### src/rtl/pc_pkg.sv
// Shared definitions for the program-counter sequencer: next-PC mode encodings.
package pc_pkg;

  localparam int unsigned SelW = 3;

  localparam logic [SelW-1:0] INC_S  = 3'b000;
  localparam logic [SelW-1:0] IMM_S  = 3'b001;
  localparam logic [SelW-1:0] MEM_S  = 3'b010;
  localparam logic [SelW-1:0] REL_S  = 3'b011;
  localparam logic [SelW-1:0] CALL_S = 3'b100;
  localparam logic [SelW-1:0] RET_S  = 3'b101;
  localparam logic [SelW-1:0] HOLD_S = 3'b110;

endpackage

### src/rtl/pc_ras.sv
// Circular return-address stack. A push when full overwrites the oldest entry;
// ovf/unf are single-cycle event indications, made sticky by the parent.
module pc_ras #(
  parameter int unsigned WIDTH     = 16,
  parameter int unsigned RAS_DEPTH = 4
) (
  input  logic             clk,
  input  logic             rst,
  input  logic             push,
  input  logic             pop,
  input  logic [WIDTH-1:0] push_data,
  output logic [WIDTH-1:0] top,
  output logic             empty,
  output logic             full,
  output logic             ovf,
  output logic             unf
);

  localparam int unsigned PtrW = (RAS_DEPTH > 1) ? $clog2(RAS_DEPTH) : 1;
  localparam int unsigned CntW = PtrW + 1;

  localparam logic [PtrW-1:0] PtrOne  = PtrW'(1);
  localparam logic [CntW-1:0] CntOne  = CntW'(1);
  localparam logic [CntW-1:0] FullCnt = CntW'(RAS_DEPTH);

  logic [WIDTH-1:0] mem_q [RAS_DEPTH];
  logic [PtrW-1:0]  ptr_q, ptr_d, top_idx;
  logic [CntW-1:0]  count_q, count_d;

  // ptr_q is the next free slot; the top of stack sits just below it.
  assign top_idx = ptr_q - PtrOne;
  assign top     = mem_q[top_idx];
  assign empty   = (count_q == '0);
  assign full    = (count_q == FullCnt);
  assign ovf     = push & full;
  assign unf     = pop & empty;

  always_comb begin
    ptr_d   = ptr_q;
    count_d = count_q;
    if (push) begin
      ptr_d = ptr_q + PtrOne;
      if (!full) begin
        count_d = count_q + CntOne;
      end
    end else if (pop && !empty) begin
      ptr_d   = top_idx;
      count_d = count_q - CntOne;
    end
  end

  always_ff @(posedge clk or negedge rst) begin
    if (!rst) begin
      ptr_q   <= '0;
      count_q <= '0;
    end else begin
      ptr_q   <= ptr_d;
      count_q <= count_d;
    end
  end

  // Entry storage is not reset; a push held across reset is simply dropped.
  always_ff @(posedge clk) begin
    if (rst && push) begin
      mem_q[ptr_q] <= push_data;
    end
  end

endmodule

### src/rtl/pc_sequencer.sv
// Program-counter sequencer: next-PC select, cnt register and sticky stack error
// flags around a circular return-address stack.
module pc_sequencer
  import pc_pkg::*;
#(
  parameter int unsigned      WIDTH     = 16,
  parameter int unsigned      RAS_DEPTH = 4,
  parameter logic [WIDTH-1:0] RESET_VEC = '0
) (
  input  logic             clk,
  input  logic             rst,
  input  logic             pc_en,
  input  logic [2:0]       sel,
  input  logic [WIDTH-1:0] imm,
  input  logic [WIDTH-1:0] mem_addr,
  input  logic [WIDTH-1:0] disp,
  input  logic             clr_err,
  output logic [WIDTH-1:0] cnt,
  output logic             ras_empty,
  output logic             ras_full,
  output logic             ras_ovf,
  output logic             ras_unf
);

  localparam logic [WIDTH-1:0] One = WIDTH'(1);

  logic [WIDTH-1:0] cnt_q, cnt_d, cnt_inc, ras_top;
  logic             push, pop, ovf_evt, unf_evt;
  logic             ovf_q, ovf_d, unf_q, unf_d;

  assign cnt_inc = cnt_q + One;

  pc_ras #(
    .WIDTH     (WIDTH),
    .RAS_DEPTH (RAS_DEPTH)
  ) u_ras (
    .clk       (clk),
    .rst       (rst),
    .push      (push),
    .pop       (pop),
    .push_data (cnt_inc),
    .top       (ras_top),
    .empty     (ras_empty),
    .full      (ras_full),
    .ovf       (ovf_evt),
    .unf       (unf_evt)
  );

  always_comb begin
    cnt_d = cnt_q;
    push  = 1'b0;
    pop   = 1'b0;
    if (pc_en) begin
      case (sel)
        INC_S:   cnt_d = cnt_inc;
        IMM_S:   cnt_d = imm;
        MEM_S:   cnt_d = mem_addr;
        REL_S:   cnt_d = cnt_q + disp;
        CALL_S: begin
          cnt_d = imm;
          push  = 1'b1;
        end
        RET_S: begin
          pop = 1'b1;
          // Underflow leaves the PC where it is.
          if (!ras_empty) begin
            cnt_d = ras_top;
          end
        end
        default: cnt_d = cnt_q;
      endcase
    end
  end

  // A new error event beats a simultaneous clear.
  always_comb begin
    ovf_d = ovf_evt ? 1'b1 : (clr_err ? 1'b0 : ovf_q);
    unf_d = unf_evt ? 1'b1 : (clr_err ? 1'b0 : unf_q);
  end

  always_ff @(posedge clk or negedge rst) begin
    if (!rst) begin
      cnt_q <= RESET_VEC;
      ovf_q <= 1'b0;
      unf_q <= 1'b0;
    end else begin
      cnt_q <= cnt_d;
      ovf_q <= ovf_d;
      unf_q <= unf_d;
    end
  end

  assign cnt     = cnt_q;
  assign ras_ovf = ovf_q;
  assign ras_unf = unf_q;

endmodule

### config.mk
export PLATFORM = asap7
export DESIGN_NAME = pc_sequencer
export DESIGN_NICKNAME = d
export VERILOG_FILES = /design/src/rtl/pc_pkg.sv /design/src/rtl/pc_ras.sv /design/src/rtl/pc_sequencer.sv
export SDC_FILE = /design/constraint.sdc
export NUM_CORES = 1
export LEC_CHECK = 0
export ABC_AREA = 1
export BUFFER_PORTS_ARGS = -buffer_cell BUFx3_ASAP7_75t_R
export CORE_MARGIN = 1.2
export CORE_UTILIZATION = 50
export CORNER = BC
export CTS_CLUSTER_DIAMETER = 8
export CTS_CLUSTER_SIZE = 40
export DETAILED_ROUTE_END_ITERATION = 16
export GPL_TIMING_DRIVEN = 1
export PLACE_DENSITY = 0.71
export SYNTH_ARGS = -nofsm -noshare
export SYNTH_HDL_FRONTEND = slang
export SYNTH_HIERARCHICAL = 1
export SYNTH_MINIMUM_KEEP_SIZE = 0
export SYNTH_SLANG_ARGS = --single-unit
### constraint.sdc
# times in ps, capacitances in fF
create_clock -name clk -period 250 [get_ports clk]
set_input_delay 50 -clock clk [delete_from_list [all_inputs] [get_ports clk]]
set_output_delay 50 -clock clk [all_outputs]
set_load 1 [all_outputs]
==> summary.md, run 1 <==
| Metric | Value |
|---|---|
| Outcome | `complete, no violations` |
| HPWL reported at the end of detailed placement | `1592 microns` |
| Sum Neg Setup Slack | `0 ps` |
| # clock sinks | `87` |
| Startpoint Class | `register` |
| Top cells by area, synth | `DFFHQNx1 19%, NAND2x1 10%, DFFASRHQNx1 9.0%` |
| Reg-to-reg endpoint | `u_ras/mem_q[1][6]` |
| Leakage power total | `64.87 nW` |
| Worst skew pair latency | `49 ps` |
| RePlAce Congestion | `0.5582` |
| First-pass GRT wire length | `3138 microns` |
| Final Hold Fails | `0` |
| Sequential-to-total area share from yosys stat | `28.12%` |
| H-tree levels | `3` |
| Num rows | `51` |
| Area Overhead vs Synth | `10.80%` |
| Placed cell areas | `106.2 sq um` |
| Worst-path fanout max | `6` |
| Crit end category | `register` |
| Worst path required time | `297 ps` |
| CTS buffer count | `9` |
| Setup Fix Bufs, Post-CTS | `0` |
| Synth Warn # | `33` |
| Full die area | `267.5 sq um` |
| NumNets Final | `952` |
| Most common cell in the netlist | `NAND2x1` |
| Top cell type's share of synthesized area | `19.17%` |
| CTS tree | `done` |
| Yosys cell types | `42` |
| Synth area leader | `DFFHQNx1` |
| Clock root cell | `BUFx4` |
| Minimum clock period | `235.3 ps` |
| Initial Utilization | `50.95%` |
| Vias in the first global route | `6,298` |
| CP Class | `register to register` |
| # IOs | `75` |
| Cell Area, Synth | `97.37 sq um` |
| Worst-Margin Slew | `64.63 ps` |
| Die Wd | `16.35 microns` |
| CP startpoint | `cnt[1]` |
| Fin util | `56.45%` |
| Vias | `6,773` |
| CP arrival | `283 ps` |
| Clock-pin slew on the worst setup and hold paths | `19 ps` |
| Clock skew | `3.753 ps` |
| DR pass1 iterations | `4` |
| Async S/R FF share, synth | `26.44%` |
| Most frequent cells after synthesis | `114 x NAND2x1, 108 x INVx1, 86 x NOR2x1, 69 x OAI21x1, 64 x DFFHQNx1` |
| Fillers | `1,084` |
| Hold Slack | `4.194 ps` |
| Multi-input logic area | `60.20 sq um` |
| FF-to-FF path depth | `9` |
| Core ar. | `191.1 sq um` |
| Worst rel slew slack | `79.80%` |
| Routed WL | `1926 microns` |
| Port Buffers | `74` |
| Placed cell count | `986` |
| Final instance area | `107.9 sq um` |
| Detailed router's first-iteration violation count | `142` |
| Top_reg_cell synth | `DFFHQNx1` |
| Worst reg-to-reg setup slack | `15 ps` |
| Tot GR Track Use | `9.185%` |
| Sequential cell area | `27.38 sq um` |
| Power, Total | `3.219 mW` |
| Largest net degree at the start of global routing | `33` |
| Final setup vio count | `0` |
| Avg Inst Size Synth | `0.1220 sq um` |
| Worst setup endpoint | `u_ras/mem_q[1][6]` |
| Share of cells above drive strength 1 | `26.86%` |
| Hold Crit Class | `primary input to asynchronous set/reset pin` |
| Die Y-Extent | `16.35 microns` |
| RR Startpoint | `cnt[1]` |
| Mapped Cells | `798` |
| Max Cap Viol | `0` |
| Final ANT Viol Nets | `0` |
| DRC viols | `0` |
| Max Clk Rate | `4.251 GHz` |
| DP Worst Slack | `15.68 ps` |
| Non-filler cells, final | `1,003` |
| Yosys reg bits | `87` |
| Deepest clock path buffer count | `2` |
| Ant. Diodes | `0` |
| Final period util | `94.10%` |
| RSZ-0062 raised after global routing | `false` |
| Detailed-route vias per instance | `6.753` |
| Max Slew Vio Count | `0` |
| Final setup margin | `14.74 ps` |
| Grt total ovfl | `0` |
| VDD IR-drop max | `0.006468 V` |
| Mean routed wirelength per cell | `1.920 microns` |
| Pwr dens | `29,840 mW/mm^2` |
## cells by family after synthesis
group / after synthesis / synth area share, %
XOR/XNOR: 41 / 6.754
flip-flops: 87 / 28.12
other: 2 / 0.08985
adder cells (fa/ha/maj): 1 / 0.2096
buffers and inverters: 160 / 9.958
AND/OR/NAND/NOR: 285 / 28.12
AO/OA/AOI/OAI: 222 / 26.74
## where the power goes
group	internal (mW)	switching, mW
combinational	0.776	1.08
clock	0.148	0.173
sequential	0.881	0.164
total	1.80	1.41
## cells in the final DEF (no fill, tap or decap), drive strengths merged, types with 8 or more instances in the layout
master and count:
NAND2 129, INV 126, BUF 116, NOR2 94
OAI21 69, DFFHQN 64, AOI21 60, AO21 34
XOR2 26, DFFASRHQN 23, TIEHI 23, AND3 22
OA21 20, AOI22 19, XNOR2 15, AND2 14
OR4 9, OA22 8
## worst min path at each step
| stage | startpoint | end | slack (ps) | cells after the start |
|---|---|---|---|---|
| 4_1_cts | rst | u_ras/ptr_q[1] | 2 | 2 |
| 3_3_place_gp | u_ras/mem_q[1][5] | u_ras/mem_q[1][5] | 44 | 2 |
| 3_5_place_dp | u_ras/mem_q[1][6] | u_ras/mem_q[1][6] | 45 | 2 |
| 5_1_grt | rst | u_ras/ptr_q[1] | 0.7 | 2 |
| 2_1_floorplan | rst | cnt[0] | 33 | 0 |
| 6_report | rst | u_ras/ptr_q[0] | 4 | 2 |
## area by class of cell
type | count | share of cell area [%]
Multi-Input combinational cell | 549 | 55.81
Sequential cell | 87 | 25.38
Timing Repair Buffer | 101 | 8.285
Inverter | 125 | 5.339
Tap cell | 102 | 2.757
Clock buffer | 15 | 1.460
Tie cell | 23 | 0.9326
Clock inverter | 1 | 0.04055
## critical path, cell delays in order (launching register included)
cell and delay (ps):
DFFASRHQNx1 61, OR3x1 46, NOR2x1 19, NAND2x1 15, NOR2x1 10, XOR2x2 27
INVx1 8, INVx1 15, NOR2x1 12, AO21x1 17
## registers in the layout, summed over array words and instances, names as in the netlist
register       count
cnt               16
ras_ovf            1
ras_unf            1
u_ras/count_q      3
u_ras/mem_q       64
u_ras/ptr_q        2
## routing by layer
metal,global-route usage [%],vias to the layer above,wire [microns]
M2,22.20,3679,786
M7,0,-,0
M3,17.99,294,935
M5,2.923,2,66
M6,0,2,0
M4,1.648,62,137
M1,-,2734,-
## what timing repair did
item | CTS | global route
hold buffers | 1 | 0
hold endpoints to repair | 2 | 0
resized for setup | 0 | 0
Note: power is estimated with default switching activity, not from simulation.
==> inputs of run 2 (changes only) <==
--- a/config.mk
+++ b/config.mk
@@ -5,16 +5,17 @@
 export SDC_FILE = /design/constraint.sdc
 export NUM_CORES = 1
 export LEC_CHECK = 0
-export ABC_AREA = 1
 export BUFFER_PORTS_ARGS = -buffer_cell BUFx3_ASAP7_75t_R
 export CORE_MARGIN = 1.2
 export CORE_UTILIZATION = 50
 export CORNER = BC
+export CTS_BUF_LIST = BUFx4_ASAP7_75t_R
 export CTS_CLUSTER_DIAMETER = 8
 export CTS_CLUSTER_SIZE = 40
 export DETAILED_ROUTE_END_ITERATION = 16
 export GPL_TIMING_DRIVEN = 1
 export PLACE_DENSITY = 0.71
+export SLEW_MARGIN = 20
 export SYNTH_ARGS = -nofsm -noshare
 export SYNTH_HDL_FRONTEND = slang
 export SYNTH_HIERARCHICAL = 1
==> run 2 against run 1 <==
The flow now finishes with violations (setup timing). Combinational power increased by 2%. Sequential power about the same. Global-route usage up 1.4 points. Largest cell class unchanged.
==> summary.md, run 2 <==
| Metric | Value |
|---|---|
| Avg Inst Size Synth | `0.1234 sq um (+1.2%)` |
| # clock sinks | `87 (unchanged)` |
| Clock root cell | `BUFx4` |
| Mapped Cells | `723 (-9.4%)` |
| Grt total ovfl | `0 (unchanged)` |
| Synth area leader | `DFFHQNx1` |
| Vias | `7,446 (+9.9%)` |
| Max Clk Rate | `3.840 GHz (-9.7%)` |
| CP arrival | `298 ps (+16 ps)` |
| RSZ-0062 raised after global routing | `true` |
| Worst-Margin Slew | `79.82 ps (+15.19 ps)` |
| Top cells by area, synth | `DFFHQNx1 21%, AO21x1 12%, DFFASRHQNx1 9.8%` |
| VDD IR-drop max | `0.007121 V (+10%)` |
| Port Buffers | `74 (unchanged)` |
| Hold Slack | `9.070 ps (+4.876 ps)` |
| Worst skew pair latency | `50 ps (about the same)` |
| Vias in the first global route | `6,759 (+7.3%)` |
| Max Cap Viol | `0 (unchanged)` |
| CTS tree | `done` |
| Detailed-route vias per instance | `7.789 (+15%)` |
| Final ANT Viol Nets | `0 (unchanged)` |
| Outcome | `finished with violations` |
| CP Class | `register to register` |
| Top_reg_cell synth | `DFFHQNx1` |
| Sequential-to-total area share from yosys stat | `30.68% (+2.6 points)` |
| Minimum clock period | `260.4 ps (+25.17 ps)` |
| Max reg flops | `64 (unchanged)` |
| Clock skew | `4.187 ps (+0.4335 ps)` |
| Hold Crit Class | `primary input to asynchronous set/reset pin` |
| Synth Warn # | `33 (unchanged)` |
| DRC viols | `0 (unchanged)` |
| Deepest clock path buffer count | `2 (unchanged)` |
| Mean routed wirelength per cell | `2.311 microns (+20%)` |
| Async S/R FF share, synth | `26.44% (unchanged)` |
| Leakage power total | `64.09 nW (-1.2%)` |
| Share of cells above drive strength 1 | `39.77% (+13 points)` |
| First-pass GRT wire length | `3387 microns (+7.9%)` |
| CTS buffer count | `9 (unchanged)` |
| Sum Neg Setup Slack | `-73.07 ps (-73.07 ps)` |
| Final period util | `104.2% (+10 points)` |
| Most common cell in the netlist | `AO21x1` |
| Tot GR Track Use | `10.62% (+1.4 points)` |
| Failing checks | `setup timing` |
| Core ar. | `172.2 sq um (-9.9%)` |
| Most common cell after layout, fill and taps aside | `BUFx3` |
| Full die area | `248.3 sq um (-7.1%)` |
| Top cell type's share of synthesized area | `20.91% (+1.7 points)` |
| Combinational family with the most area after synthesis | `compound AO/OA/AOI/OAI gates` |
| Pwr dens | `30,990 mW/mm^2 (+3.9%)` |
| Adder-cell area share of the yosys netlist | `1.258% (+1.0 points)` |
| Largest net degree at the start of global routing | `38 (+15%)` |
| Power, Total | `3.240 mW (+0.66%)` |
| Worst-path fanout max | `4 (-2)` |
| # IOs | `75 (unchanged)` |
| CP startpoint | `cnt[0]` |
| NumNets Final | `911 (-4.3%)` |
| H-tree levels | `3 (unchanged)` |
| Multi-input logic area | `54.18 sq um (-10%)` |
| Simple-gate share of the synthesized area | `20.09% (-8.0 points)` |
| Final setup vio count | `14 (+14)` |
| Num rows | `48 (-5.9%)` |
| Final setup margin | `-10.43 ps (-25.17 ps)` |
| Crit end category | `register` |
| Startpoint Class | `register` |
| Detailed router's first-iteration violation count | `249 (+75%)` |
| DP Worst Slack | `-14.72 ps (-30.40 ps)` |
| Ant. Diodes | `0 (unchanged)` |
| Sequential cell area | `27.38 sq um (unchanged)` |
| HPWL reported at the end of detailed placement | `1622 microns (+1.9%)` |
| Cell Area, Synth | `89.24 sq um (-8.3%)` |
| DR pass1 iterations | `4 (unchanged)` |
| Most frequent cells in the layout | `140 x BUFx3, 117 x AO21x1, 79 x INVx1, 64 x DFFHQNx1, 36 x NOR2x1` |
| RR Startpoint | `cnt[0]` |
| Initial Utilization | `51.84% (+0.89 points)` |
| Worst rel slew slack | `75.06% (-4.7 points)` |
| Max Slew Vio Count | `0 (unchanged)` |
| Worst path required time | `288 ps (-9 ps)` |
| Final Hold Fails | `0 (unchanged)` |
| Yosys reg bits | `87 (unchanged)` |
| Most frequent cells after synthesis | `119 x AO21x1, 81 x INVx1, 64 x DFFHQNx1, 38 x BUFx2, 36 x NOR2x1` |
| Fillers | `934 (-14%)` |
| Die Y-Extent | `15.76 microns (-3.6%)` |
| Die Wd | `15.76 microns (-3.6%)` |
| Yosys cell types | `49 (+17%)` |
| Routed WL | `2209 microns (+15%)` |
| RePlAce Congestion | `0.6173 (+11%)` |
| Post-synthesis xor/xnor area fraction | `7.025% (+0.27 points)` |
| Clock-pin slew on the worst setup and hold paths | `23 ps (+3 ps)` |
| Compound-Gate Fraction of Synth Area | `32.14% (+5.4 points)` |
| Area Overhead vs Synth | `17.14%` |
| Largest reg by FF count | `u_ras/mem_q` |
==> run 2: metal layers <==
metal	vias up	GRT usage [%]	part of all wire [%]	routed length [microns]
M1	2797	-	-	-
M2	4041	24.52	37	815
M3	551	21.86	50	1099
M4	57	2.704	10	229
M5	0	2.301	2.9	64
M6	0	0	0	0
M7	-	0	0	0
==> run 2: cells by family (layout without fill, tap and decap cells) <==
logic type / count (synthesis) / count (layout)
AND/OR/NAND/NOR: 193 / 193
adder cells (fa/ha/maj): 8 / 8
AO/OA/AOI/OAI: 260 / 260
buffers and inverters: 134 / 250
other: 2 / 23
flip-flops: 87 / 87
XOR/XNOR: 39 / 39
==> run 2: path summary, 6_finish.rpt <==
check                           slack (ps)  cells past startpoint           endpoint
worst min-delay path                     9                      2     u_ras/ptr_q[1]
min in group clk                        15                      3            ras_unf
worst min register to register          45                      2  u_ras/mem_q[2][4]
worst max-delay path                   -10                     12            cnt[14]
worst max register to register         -10                     12            cnt[14]
max in group asynchronous              194                      3             cnt[5]
==> run 2: metrics by stage <==
step                instance area, sq um  cells  utilization, %
detailed placement                 101.3    925           58.84
global route                       104.5    956           60.72
finish                             104.5    956           60.72
global placement                   101.3    925           58.84
floorplan                          90.25    744               -
CTS                                103.4    945           60.08
==> run 2: layout make-up <==
| class | count | share of cell area, % |
|---|---|---|
| Tie cell | 23 | 0.9623 |
| Inverter | 83 | 3.543 |
| Sequential cell | 87 | 26.19 |
| Clock inverter | 7 | 0.7671 |
| Clock buffer | 9 | 0.8787 |
| Tap cell | 96 | 2.678 |
| Timing Repair Buffer | 151 | 13.15 |
| Multi-Input combinational cell | 500 | 51.83 |
==> run 2: worst max-delay path: stages (launching register included) <==
cell	delay [ps]
DFFASRHQNx1	46
BUFx3	18
INVx3	5
AND2x4	14
FAx1	20
INVx1	9
MAJx2	19
MAJx2	23
AO21x2	22
AO21x1	18
AO21x1	17
XNOR2x2	20
AO21x2	14
==> run 2: what timing repair did <==
action	CTS	global route
hold buffers	1	0
setup endpoints to repair	15	18
resized for setup	2	7
setup buffers	3	11
hold endpoints to repair	7	0
pin swaps	15	28
==> run 2: power breakdown <==
part	internal [mW]	switching (mW)	leakage, nW
sequential	0.889	0.151	12.7
combinational	0.991	0.897	50.2
clock	0.104	0.209	1.12
total	1.98	1.26	64.1
==> inputs of run 3 (changes only) <==
--- a/config.mk
+++ b/config.mk
@@ -15,6 +15,7 @@
 export DETAILED_ROUTE_END_ITERATION = 16
 export GPL_TIMING_DRIVEN = 1
 export PLACE_DENSITY = 0.71
+export SETUP_SLACK_MARGIN = 2.0
 export SLEW_MARGIN = 20
 export SYNTH_ARGS = -nofsm -noshare
 export SYNTH_HDL_FRONTEND = slang
==> run 3 against run 2 <==
The run still ends with setup timing unresolved. Sequential share of layout area rose by 0.11 points. Clock power barely moved. Core utilization fell by 0.26 points. Fmax rose by 0.43%. Clock skew fell by 0.86 ps. Largest power group unchanged.
==> summary.md, run 3 (same netlist as run 2, synthesis figures left out) <==
| Metric | Value |
|---|---|
| Final setup vio count | `9 (-5)` |
| DRC viols | `0 (unchanged)` |
| Minimum clock period | `259.3 ps (-1.106 ps)` |
| CTS tree | `done` |
| HPWL reported at the end of detailed placement | `1600 microns (-1.4%)` |
| DP Worst Slack | `-18.23 ps (-3.510 ps)` |
| Clock root cell | `BUFx4` |
| RePlAce Congestion | `0.6052 (-2.0%)` |
| Max Cap Viol | `0 (unchanged)` |
| Area Overhead vs Synth | `16.63%` |
| Max Slew Vio Count | `0 (unchanged)` |
| Worst-Margin Slew | `98.28 ps (+18.46 ps)` |
| Final period util | `103.7% (-0.44 points)` |
| Top sig layer | `M5` |
| FF-to-FF path depth | `8 (-4)` |
| Num rows | `48 (unchanged)` |
| Detailed-route vias per instance | `7.715 (-0.94%)` |
| Worst-path fanout max | `5 (+1)` |
| # clock sinks | `87 (unchanged)` |
| CP Class | `register to register` |
| H-tree levels | `3 (unchanged)` |
| DR WL M4 | `195 microns (-15%)` |
| Grt total ovfl | `0 (unchanged)` |
| Worst rel slew slack | `69.29% (-5.8 points)` |
| DR pass1 iterations | `4 (unchanged)` |
| Full die area | `248.3 sq um (unchanged)` |
| Clock skew | `3.326 ps (-0.8606 ps)` |
| Most used cell, CP | `OR2x2` |
| Leakage power total | `64.26 nW (+0.27%)` |
| Startpoint Class | `register` |
| M3 wire length | `1040 microns (-5.4%)` |
| Vias in the first global route | `6,583 (-2.6%)` |
| RSZ-0062 raised after global routing | `true` |
| Reg-to-reg endpoint | `cnt[15]` |
| Max reg flops | `64 (unchanged)` |
| WP buf/inv | `0 (-3)` |
| Most common cell after layout, fill and taps aside | `BUFx3` |
| Routed WL | `2141 microns (-3.1%)` |
| Fin util | `60.46% (-0.26 points)` |
| Slowest stage cell, crit path | `DFFASRHQNx1` |
| Worst path required time | `287 ps (-2 ps)` |
| Sum Neg Setup Slack | `-36.83 ps (+36.24 ps)` |
| Final setup margin | `-9.323 ps (+1.106 ps)` |
| # IOs | `75 (unchanged)` |
| Most frequent cells in the layout | `135 x BUFx3, 117 x AO21x1, 79 x INVx1, 64 x DFFHQNx1, 36 x NOR2x1` |
| Power, Total | `3.218 mW (-0.68%)` |
| Pwr dens | `30,920 mW/mm^2 (-0.25%)` |
| Max Clk Rate | `3.856 GHz (+0.43%)` |
| Outcome | `finished with violations` |
| Tot GR Track Use | `10.29% (-0.32 points)` |
| Largest net degree at the start of global routing | `53 (+39%)` |
| Delay-heaviest family, CP | `simple AND/OR/NAND/NOR gates` |
| VDD IR-drop max | `0.007399 V (+3.9%)` |
| WP depth | `8 (-4)` |
| Die Y-Extent | `15.76 microns (unchanged)` |
| CTS buffer count | `9 (unchanged)` |
| NumNets Final | `907 (-0.44%)` |
| Initial Utilization | `51.84% (unchanged)` |
| Wire length on M2 | `828 microns (+1.6%)` |
| Critical path, cell by cell | `OR5x1 > OR4x1 > OR2x2 > OR3x1 > OR2x2 > XNOR2x1 > AO221x1 > AO22x2` |
| Largest reg by FF count | `u_ras/mem_q` |
| Biggest cell delay along the critical path | `53 ps (+6 ps)` |
| Deepest clock path buffer count | `2 (unchanged)` |
| Final Hold Fails | `0 (unchanged)` |
| Port Buffers | `74 (unchanged)` |
| Share of cells above drive strength 1 | `39.37% (-0.40 points)` |
| Detailed router's first-iteration violation count | `254 (+2.0%)` |
| Failing checks | `setup timing` |
| Clock-pin slew on the worst setup and hold paths | `21 ps (-2 ps)` |
| Ant. Diodes | `0 (unchanged)` |
| Die Wd | `15.76 microns (unchanged)` |
| Worst skew pair latency | `49 ps (about the same)` |
| Core ar. | `172.2 sq um (unchanged)` |
| Vias | `7,345 (-1.4%)` |
| CP arrival | `296 ps (-3 ps)` |
| First-pass GRT wire length | `3287 microns (-3.0%)` |
| Hold Crit Class | `primary input to asynchronous set/reset pin` |
| RR Startpoint | `cnt[0]` |
| Mean routed wirelength per cell | `2.249 microns (-2.7%)` |
| Worst reg-to-reg setup slack | `-9 ps (about the same)` |
| Final ANT Viol Nets | `0 (unchanged)` |
| Crit end category | `register` |
==> run 3: area by class of cell <==
type                       instances  area, sq um
sequential                        87        27.38
tap                               96        2.799
tie                               23        1.006
clock inverter                     5       0.4082
timing repair buffer             147        13.49
fill                             913        68.07
inverter                          83        3.718
multi-input combinational        500        54.16
clock buffer                      11        1.123
==> run 3: timing repair <==
item	CTS	global route
hold endpoints to repair	7	0
setup buffers	11	1
pin swaps	18	8
hold buffers	1	0
resized for setup	5	3
endpoints found under the setup margin	18	17
==> run 3: per-stage QoR <==
step / hold slack (ps) / area (sq um) / std cells
6_report: 10.74 / 104.1 / 952
5_1_grt: 7.352 / 104.1 / 952
4_1_cts: 8.023 / 103.9 / 951
3_5_place_dp: 44.33 / 101.1 / 923
3_3_place_gp: 44.17 / 101.1 / 923
2_1_floorplan: 33.10 / 90.25 / 744
==> run 3: how the worst max path moves through the flow <==
stage	from	to	slack [ps]
CTS	cnt[0]	cnt[15]	-5
global route	cnt[1]	cnt[15]	-12
floorplan	cnt[0]	cnt[14]	-24
global placement	cnt[0]	cnt[15]	-15
finish	cnt[0]	cnt[15]	-9
detailed placement	cnt[0]	u_ras/mem_q[3][15]	-18
==> run 3: report_power, final <==
part,switching (mW),internal [mW]
Sequential,0.151,0.889
Combinational,0.890,0.977
Clock,0.193,0.117
Total,1.23,1.98
==> run 3: layer usage <==
metal	GRT usage, %	vias to the layer above
M1	-	2788
M2	24.03	4006
M3	20.85	487
M4	2.307	64
M5	2.699	0
M6	0	0
M7	0	-
